--- config.mk ---
export PLATFORM = ihp-sg13g2
export DESIGN_NAME = cache_control_flat
export DESIGN_NICKNAME = d
export VERILOG_FILES = /design/src/rtl/cache_control_pkg.sv /design/src/rtl/cache_control_if.sv /design/src/rtl/cache_control_lru_array.sv /design/src/rtl/cache_control.sv /design/src/flat_wrapper.sv
export SDC_FILE = /design/constraint.sdc
export NUM_CORES = 1
export LEC_CHECK = 0
export ABC_AREA = 0
export BUFFER_PORTS_ARGS = -buffer_cell sg13g2_buf_2
export CELL_PAD_IN_SITES_DETAIL_PLACEMENT = 1
export CELL_PAD_IN_SITES_GLOBAL_PLACEMENT = 1
export CORE_ASPECT_RATIO = 1.75
export CORE_MARGIN = 22
export CORE_UTILIZATION = 43
export DETAILED_ROUTE_END_ITERATION = 10
export PLACE_DENSITY = 0.81
export SLEW_MARGIN = 20
export SYNTH_ARGS = -nofsm -noshare
export SYNTH_HDL_FRONTEND = slang
export SYNTH_SLANG_ARGS = --single-unit
--- constraint.sdc ---
create_clock -name clk -period 1.8 [get_ports clk]
set_clock_uncertainty 0.05 [all_clocks]
set_input_delay 0.09 -clock clk [delete_from_list [all_inputs] [get_ports clk]]
set_output_delay 0.09 -clock clk [all_outputs]
set_load 0.02 [all_outputs]
--- src/rtl/cache_control_pkg.sv ---
// Shared types and sizing for the LC-3b 2-way write-back cache controller.
// Also holds the victim-selection rule used in IDLE.
package cache_control_pkg;

    localparam int NUM_SETS      = 8;
    localparam int SET_W         = $clog2(NUM_SETS);
    localparam int CNT_W         = 16;
    localparam int LC3B_NUM_SETS = NUM_SETS;

    typedef enum logic [1:0] {
        IDLE      = 2'd0,
        WRITEBACK = 2'd1,
        ALLOCATE  = 2'd2
    } lc3b_cache_state;

    // An empty way is always preferred over evicting; way 0 fills first.
    function automatic logic pick_victim(input logic valid0, input logic valid1,
                                         input logic lru_bit);
        if (!valid0)
            return 1'b0;
        else if (!valid1)
            return 1'b1;
        else
            return lru_bit;
    endfunction

endpackage

--- src/rtl/cache_control_if.sv ---
// CPU / datapath / physical-memory signal bundle seen by the cache controller.
// master = datapath and memory side, slave = cache_control.
interface cache_control_if;
    import cache_control_pkg::*;

    logic             mem_read;
    logic             mem_write;
    logic [SET_W-1:0] set;
    logic             hit0;
    logic             hit1;
    logic             valid0;
    logic             valid1;
    logic             dirty0;
    logic             dirty1;
    logic             pmem_resp;

    logic             mem_resp;
    logic             pmem_read;
    logic             pmem_write;
    logic             pmem_address_sel;
    logic             lru;
    logic             load_way0;
    logic             load_way1;
    logic             data_src_sel;
    logic             load_dirty0;
    logic             load_dirty1;
    logic             dirty_in;
    logic [CNT_W-1:0] hit_count;
    logic [CNT_W-1:0] miss_count;

    modport master (
        output mem_read, mem_write, set, hit0, hit1, valid0, valid1,
               dirty0, dirty1, pmem_resp,
        input  mem_resp, pmem_read, pmem_write, pmem_address_sel, lru,
               load_way0, load_way1, data_src_sel, load_dirty0, load_dirty1,
               dirty_in, hit_count, miss_count
    );

    modport slave (
        input  mem_read, mem_write, set, hit0, hit1, valid0, valid1,
               dirty0, dirty1, pmem_resp,
        output mem_resp, pmem_read, pmem_write, pmem_address_sel, lru,
               load_way0, load_way1, data_src_sel, load_dirty0, load_dirty1,
               dirty_in, hit_count, miss_count
    );

endinterface

--- src/rtl/cache_control_lru_array.sv ---
// Per-set LRU bit storage: one bit per set naming the way to evict next.
// Combinational read, registered write, synchronous active-low clear.
module cache_lru_array #(
    parameter int NUM_SETS = 8,
    parameter int SET_W    = 3
) (
    input  logic             clk,
    input  logic             rst_n,
    input  logic             we,
    input  logic [SET_W-1:0] waddr,
    input  logic             wdata,
    input  logic [SET_W-1:0] raddr,
    output logic             rdata
);

    logic [NUM_SETS-1:0] bits;

    always_ff @(posedge clk) begin
        if (!rst_n)
            bits <= '0;
        else if (we)
            bits[waddr] <= wdata;
    end

    assign rdata = bits[raddr];

endmodule

--- src/rtl/cache_control.sv ---
// Control FSM for the LC-3b 2-way set-associative write-back cache.
// Hits complete combinationally in IDLE; misses walk WRITEBACK/ALLOCATE then replay.
module cache_control
    import cache_control_pkg::*;
(
    input  logic          clk,
    input  logic          rst_n,
    cache_control_if.slave bus
);

    lc3b_cache_state  state;
    logic             victim_q;
    logic             replay_q;
    logic [CNT_W-1:0] hit_count;
    logic [CNT_W-1:0] miss_count;

    logic req;
    logic hit;
    logic hit_way;
    logic lru_rdata;
    logic lru_we;
    logic lru_wdata;
    logic victim;
    logic victim_valid;
    logic victim_dirty;

    assign req          = bus.mem_read | bus.mem_write;
    assign hit          = bus.hit0 | bus.hit1;
    assign hit_way      = bus.hit1;
    assign victim       = pick_victim(bus.valid0, bus.valid1, lru_rdata);
    assign victim_valid = victim ? bus.valid1 : bus.valid0;
    assign victim_dirty = victim ? bus.dirty1 : bus.dirty0;

    cache_lru_array #(
        .NUM_SETS (NUM_SETS),
        .SET_W    (SET_W)
    ) u_lru (
        .clk   (clk),
        .rst_n (rst_n),
        .we    (lru_we),
        .waddr (bus.set),
        .wdata (lru_wdata),
        .raddr (bus.set),
        .rdata (lru_rdata)
    );

    always_comb begin
        bus.mem_resp         = 1'b0;
        bus.pmem_read        = 1'b0;
        bus.pmem_write       = 1'b0;
        bus.pmem_address_sel = 1'b0;
        bus.lru              = 1'b0;
        bus.load_way0        = 1'b0;
        bus.load_way1        = 1'b0;
        bus.data_src_sel     = 1'b0;
        bus.load_dirty0      = 1'b0;
        bus.load_dirty1      = 1'b0;
        bus.dirty_in         = 1'b0;
        lru_we               = 1'b0;
        lru_wdata            = 1'b0;

        unique case (state)
            IDLE: begin
                bus.lru = victim;
                if (req && hit) begin
                    bus.mem_resp = 1'b1;
                    lru_we       = 1'b1;
                    lru_wdata    = ~hit_way;
                    // mem_write wins when both strobes are high
                    if (bus.mem_write) begin
                        bus.load_way0    = ~hit_way;
                        bus.load_way1    = hit_way;
                        bus.load_dirty0  = ~hit_way;
                        bus.load_dirty1  = hit_way;
                        bus.data_src_sel = 1'b1;
                        bus.dirty_in     = 1'b1;
                    end
                end
            end
            WRITEBACK: begin
                bus.pmem_write       = 1'b1;
                bus.pmem_address_sel = 1'b1;
                bus.lru              = victim_q;
            end
            ALLOCATE: begin
                bus.pmem_read = 1'b1;
                bus.lru       = victim_q;
                if (bus.pmem_resp) begin
                    bus.load_way0   = ~victim_q;
                    bus.load_way1   = victim_q;
                    bus.load_dirty0 = ~victim_q;
                    bus.load_dirty1 = victim_q;
                end
            end
            default: ;
        endcase
    end

    always_ff @(posedge clk) begin
        if (!rst_n) begin
            state      <= IDLE;
            victim_q   <= 1'b0;
            replay_q   <= 1'b0;
            hit_count  <= '0;
            miss_count <= '0;
        end else begin
            unique case (state)
                IDLE: begin
                    if (req && hit) begin
                        // the replayed access after a fill is not a first-try hit
                        if (replay_q)
                            replay_q <= 1'b0;
                        else if (hit_count != '1)
                            hit_count <= hit_count + 1'b1;
                    end else if (req) begin
                        victim_q <= victim;
                        if (miss_count != '1)
                            miss_count <= miss_count + 1'b1;
                        state <= (victim_valid && victim_dirty) ? WRITEBACK : ALLOCATE;
                    end
                end
                WRITEBACK: begin
                    if (bus.pmem_resp)
                        state <= ALLOCATE;
                end
                ALLOCATE: begin
                    if (bus.pmem_resp) begin
                        replay_q <= 1'b1;
                        state    <= IDLE;
                    end
                end
                default: state <= IDLE;
            endcase
        end
    end

    assign bus.hit_count  = hit_count;
    assign bus.miss_count = miss_count;

endmodule
--- src/flat_wrapper.sv ---
// flat-port wrapper written by rule: the top's interface ports become plain ports
module cache_control_flat import cache_control_pkg::*;
  (clk, rst_n, bus_mem_read, bus_mem_write, bus_set, bus_hit0, bus_hit1, bus_valid0, bus_valid1, bus_dirty0, bus_dirty1, bus_pmem_resp, bus_mem_resp, bus_pmem_read, bus_pmem_write, bus_pmem_address_sel, bus_lru, bus_load_way0, bus_load_way1, bus_data_src_sel, bus_load_dirty0, bus_load_dirty1, bus_dirty_in, bus_hit_count, bus_miss_count);
  cache_control_if bus_i ();
  input  logic clk;
  input  logic rst_n;
  input wire logic [$bits(bus_i.mem_read)-1:0] bus_mem_read;
  input wire logic [$bits(bus_i.mem_write)-1:0] bus_mem_write;
  input wire logic [$bits(bus_i.set)-1:0] bus_set;
  input wire logic [$bits(bus_i.hit0)-1:0] bus_hit0;
  input wire logic [$bits(bus_i.hit1)-1:0] bus_hit1;
  input wire logic [$bits(bus_i.valid0)-1:0] bus_valid0;
  input wire logic [$bits(bus_i.valid1)-1:0] bus_valid1;
  input wire logic [$bits(bus_i.dirty0)-1:0] bus_dirty0;
  input wire logic [$bits(bus_i.dirty1)-1:0] bus_dirty1;
  input wire logic [$bits(bus_i.pmem_resp)-1:0] bus_pmem_resp;
  output wire logic [$bits(bus_i.mem_resp)-1:0] bus_mem_resp;
  output wire logic [$bits(bus_i.pmem_read)-1:0] bus_pmem_read;
  output wire logic [$bits(bus_i.pmem_write)-1:0] bus_pmem_write;
  output wire logic [$bits(bus_i.pmem_address_sel)-1:0] bus_pmem_address_sel;
  output wire logic [$bits(bus_i.lru)-1:0] bus_lru;
  output wire logic [$bits(bus_i.load_way0)-1:0] bus_load_way0;
  output wire logic [$bits(bus_i.load_way1)-1:0] bus_load_way1;
  output wire logic [$bits(bus_i.data_src_sel)-1:0] bus_data_src_sel;
  output wire logic [$bits(bus_i.load_dirty0)-1:0] bus_load_dirty0;
  output wire logic [$bits(bus_i.load_dirty1)-1:0] bus_load_dirty1;
  output wire logic [$bits(bus_i.dirty_in)-1:0] bus_dirty_in;
  output wire logic [$bits(bus_i.hit_count)-1:0] bus_hit_count;
  output wire logic [$bits(bus_i.miss_count)-1:0] bus_miss_count;
  assign bus_i.mem_read = bus_mem_read;
  assign bus_i.mem_write = bus_mem_write;
  assign bus_i.set = bus_set;
  assign bus_i.hit0 = bus_hit0;
  assign bus_i.hit1 = bus_hit1;
  assign bus_i.valid0 = bus_valid0;
  assign bus_i.valid1 = bus_valid1;
  assign bus_i.dirty0 = bus_dirty0;
  assign bus_i.dirty1 = bus_dirty1;
  assign bus_i.pmem_resp = bus_pmem_resp;
  assign bus_mem_resp = bus_i.mem_resp;
  assign bus_pmem_read = bus_i.pmem_read;
  assign bus_pmem_write = bus_i.pmem_write;
  assign bus_pmem_address_sel = bus_i.pmem_address_sel;
  assign bus_lru = bus_i.lru;
  assign bus_load_way0 = bus_i.load_way0;
  assign bus_load_way1 = bus_i.load_way1;
  assign bus_data_src_sel = bus_i.data_src_sel;
  assign bus_load_dirty0 = bus_i.load_dirty0;
  assign bus_load_dirty1 = bus_i.load_dirty1;
  assign bus_dirty_in = bus_i.dirty_in;
  assign bus_hit_count = bus_i.hit_count;
  assign bus_miss_count = bus_i.miss_count;
  cache_control u_core (.clk(clk), .rst_n(rst_n), .bus(bus_i));
endmodule
==> run summary <==
Tracing the worst setup path back leads to its startpoint at u_core.bus.hit_count[1]. At the pin with the least slew margin, the transition time is 339.3 ps. Post-CTS timing repair inserted 0 buffers for setup. The logs give 1 for the number of synthesis warnings and 123 for the DRC marker count from the first detailed-route iteration. In this run the vertical extent of the chip is 180.6 um. For this run, the top clock speed supported by timing is 651.5 MHz.

The startpoint identified for the worst hold timing path is bus_pmem_resp. Relative to the synthesized area, the layout overhead comes to 21.26%. The post-synthesis cell type count is 31, and the count of buffers from port buffering is 56. The number of storage elements in the synthesis netlist came out at 44. The worst setup path is launched from a flip-flop. The final-report max-slew violation count was 0; the total number of H-tree levels was 3. The tree is rooted in a buf_4.

Dividing the detail-routed wire length by the instance count gives 26.49 um. Setup violations remaining at the end of the flow were counted as 0. Routability-driven placement finished with a final weighted congestion of 0.4860.

The worst max-slew margin expressed relative to the limit was 0.8647. The min-delay analysis places its worst path in the category in2reg. The clock drives 44 sinks. STA classifies the critical path endpoint as a flip-flop.

Data arrives at the worst endpoint at 1590 ps. For the via count of the first global-routing pass, the log shows 2458. The logs give 416 for the total number of nets in the final design and 0.06842 for the total track usage. After detailed routing, the number of vias per cell comes to 6.050. The run gives 16550 um as the global-route wire length before repair. The run gives 0.01029 sq mm as the core area. The number of max-fanout violations in the final report was 0; the sequential fraction of the synthesis area was 0.4703. The tools report the number of CTS-inserted buffers as 9. The leakage power summed over all cells is 271.8 nW, and the number of tap cells added at floorplan is 0. In the final timing run, aggregate negative setup slack is 0 ps. The number of vias in the routed layout is 2444, and the chip width is 122.0 um. After synthesis, the cell types taking the most area are dfrbpq_1 47%, a21oi_1 5.3%, o21ai_1 4.4%, nor2_1 4.0%, nand3_1 3.2%. Leaving out fill and tap cells, the most frequent cell in the layout is buf_2.

The post-detailed-route DRC marker count came out at 0. For this run the aggregate overflow at the end of global routing stands at 0. TritonCTS built the clock tree.

The proportion of netlist area held by the largest area contributor was 0.4703. For the post-detailed-placement cell area, the log shows 0.005389 sq mm. Summed over all nets, the half-perimeter wirelength after detailed placement is 8743 um. The clock input transition at the sequential cells of the worst setup and hold paths came out at 50 ps. Fill cells in the final layout number 769. The die covers 0.02204 sq mm. Setup repair after global routing left no endpoint under its margin.

The effective utilization at floorplan was 0.4455. The run gives 55.45 ps as the worst hold slack. The maximum fanout encountered on the critical timing path was 7. Counting along the longest clock path gives a buffer depth of 2.

Clock period minus final worst setup slack: 1535 ps. The number of standard-cell rows in the floorplan was 35; the count of endpoints failing hold in the final timing report was 0. The pin count of the biggest net entering global routing is 9. A synthesized cell averages 15.70 sq um. For the max capacitance violation total, the log shows 0. The share of final-layout standard cells stronger than drive strength 1 came out at 0.1708. The wire length reported by the detailed router is 10700 um.

The worst-skew pair later-pin latency is 230 ps. Data on the critical path is required at its endpoint by 1860 ps. The run gives 57 as the number of I/O pins. The flow ran to the end, and the final reports show no timing, DRC or antenna violations. In this run the power density over the cells is 345.9 mW/mm^2. The number of iterations in the first detailed-routing pass came out at 4.

The start of the worst register-to-register path was u_core.bus.hit_count[1]. The ratio of final minimum period to clock period was 0.8527. The library cell occupying the most area in the post-synthesis netlist is dfrbpq_1. The cell count after synthesis came out at 292.

Once detail routing completed, the nets flagged for antenna violations numbered 0. The count of inserted antenna diode cells was 0; the design area was 0.005558 sq mm. The initial antenna violation count is 0, and the peak ir drop on the vdd network is 6.055 mV. Leaving out fill and tap cells, the most frequent cells in the layout are 57 x buf_2, 44 x dfrbpq_1, 44 x tiehi.

The setup path with the least slack is of type reg2reg. The synthesized netlist occupies a cell area of 0.004583 sq mm.
## through the flow
step / setup WS, ps / util / std cells / total power, mW
finish: 265.1 / 0.5402 / 404 / 1.923
global route: 185.8 / 0.5402 / 404 / 1.990
CTS: 283.8 / 0.5402 / 404 / 1.936
detailed placement: 307.3 / 0.5238 / 390 / 1.520
global placement: 317.1 / 0.5238 / 390 / 1.517
floorplan: 522.0 / - / 335 / 1.461
## critical path, cell delays in order (launching register included)
cell      delay [ps]
dfrbpq_1         240
nand4_1          310
nor2_2           230
nand3_1          300
or3_1            210
a21oi_1           80
## worst paths after layout
| kind | slack (ps) | end | cells after the start |
|---|---|---|---|
| worst max register to register | 270 | u_core.bus.hit_count[10] | 5 |
| worst max-delay path | 270 | u_core.bus.hit_count[10] | 5 |
| worst min-delay path | 60 | u_core.replay_q | 3 |
| worst min register to register | 250 | u_core.u_lru.bits[6] | 2 |
## sequential cells by signal, indices dropped and copies added, names as in the netlist
name                   flops
u_core.bus.hit_count      16
u_core.bus.miss_count     16
u_core.replay_q            1
u_core.state               2
u_core.u_lru.bits          8
u_core.victim_q            1
## final cells by class
| class | count | area, sq um | share of cell area |
|---|---|---|---|
| Multi-Input combinational cell | 221 | 2246 | 0.4042 |
| Sequential cell | 44 | 2156 | 0.3879 |
| Timing Repair Buffer | 69 | 613.3 | 0.1103 |
| Tie cell | 44 | 319.3 | 0.05746 |
| Clock buffer | 9 | 130.6 | 0.02351 |
| Inverter | 13 | 70.76 | 0.01273 |
| Clock inverter | 4 | 21.77 | 0.003918 |
## logic make-up (layout without fill, tap and decap cells)
group / Yosys count / in the layout / synth area share
buf+inv: 26 / 95 / 0.03801
compound gates: 57 / 57 / 0.1191
xor+xnor: 11 / 11 / 0.03484
other cells: 1 / 44 / 0.001584
flops: 44 / 44 / 0.4703
mux: 5 / 5 / 0.01979
simple gates: 148 / 148 / 0.3163
## synthesized netlist by cell type
library cell / n
nand2_1: 17
nor4_1: 4
mux2_1: 5
buf_1: 11
inv_1: 13
nand3b_1: 2
nand4_1: 13
nand3_1: 16
and2_1: 12
dfrbpq_1: 44
xnor2_1: 6
buf_4: 1
nand2b_1: 3
nor3_1: 15
a21o_1: 2
tiehi: 1
nor2_2: 1
and3_1: 11
nor2_1: 25
xor2_1: 5
a21oi_1: 27
or4_1: 2
and4_1: 9
or3_1: 5
a22oi_1: 3
nor4_2: 2
a221oi_1: 3
buf_2: 1
nor2b_1: 8
o21ai_1: 22
or2_1: 3
## per-layer routing
layer   routed length (um)  part of all wire  track usage  vias to the layer above
Metal1                   -                 -            -                     1259
Metal2                6338              0.59       0.1946                     1120
Metal3                3998              0.37      0.08782                       65
Metal4                 365             0.034     0.001873                        0
Metal5                   0                 0            0                        -
## repair_timing
item | CTS | global route
endpoints found under the hold margin | 1 | 0
hold buffers | 1 | 0
resized for setup | 0 | 0
## power breakdown
group          total [mW]  switching [mW]  internal, mW
combinational       0.153          0.0992        0.0542
clock               0.419           0.228         0.191
sequential           1.35          0.0109          1.34
(Power assumes the default switching activity.)
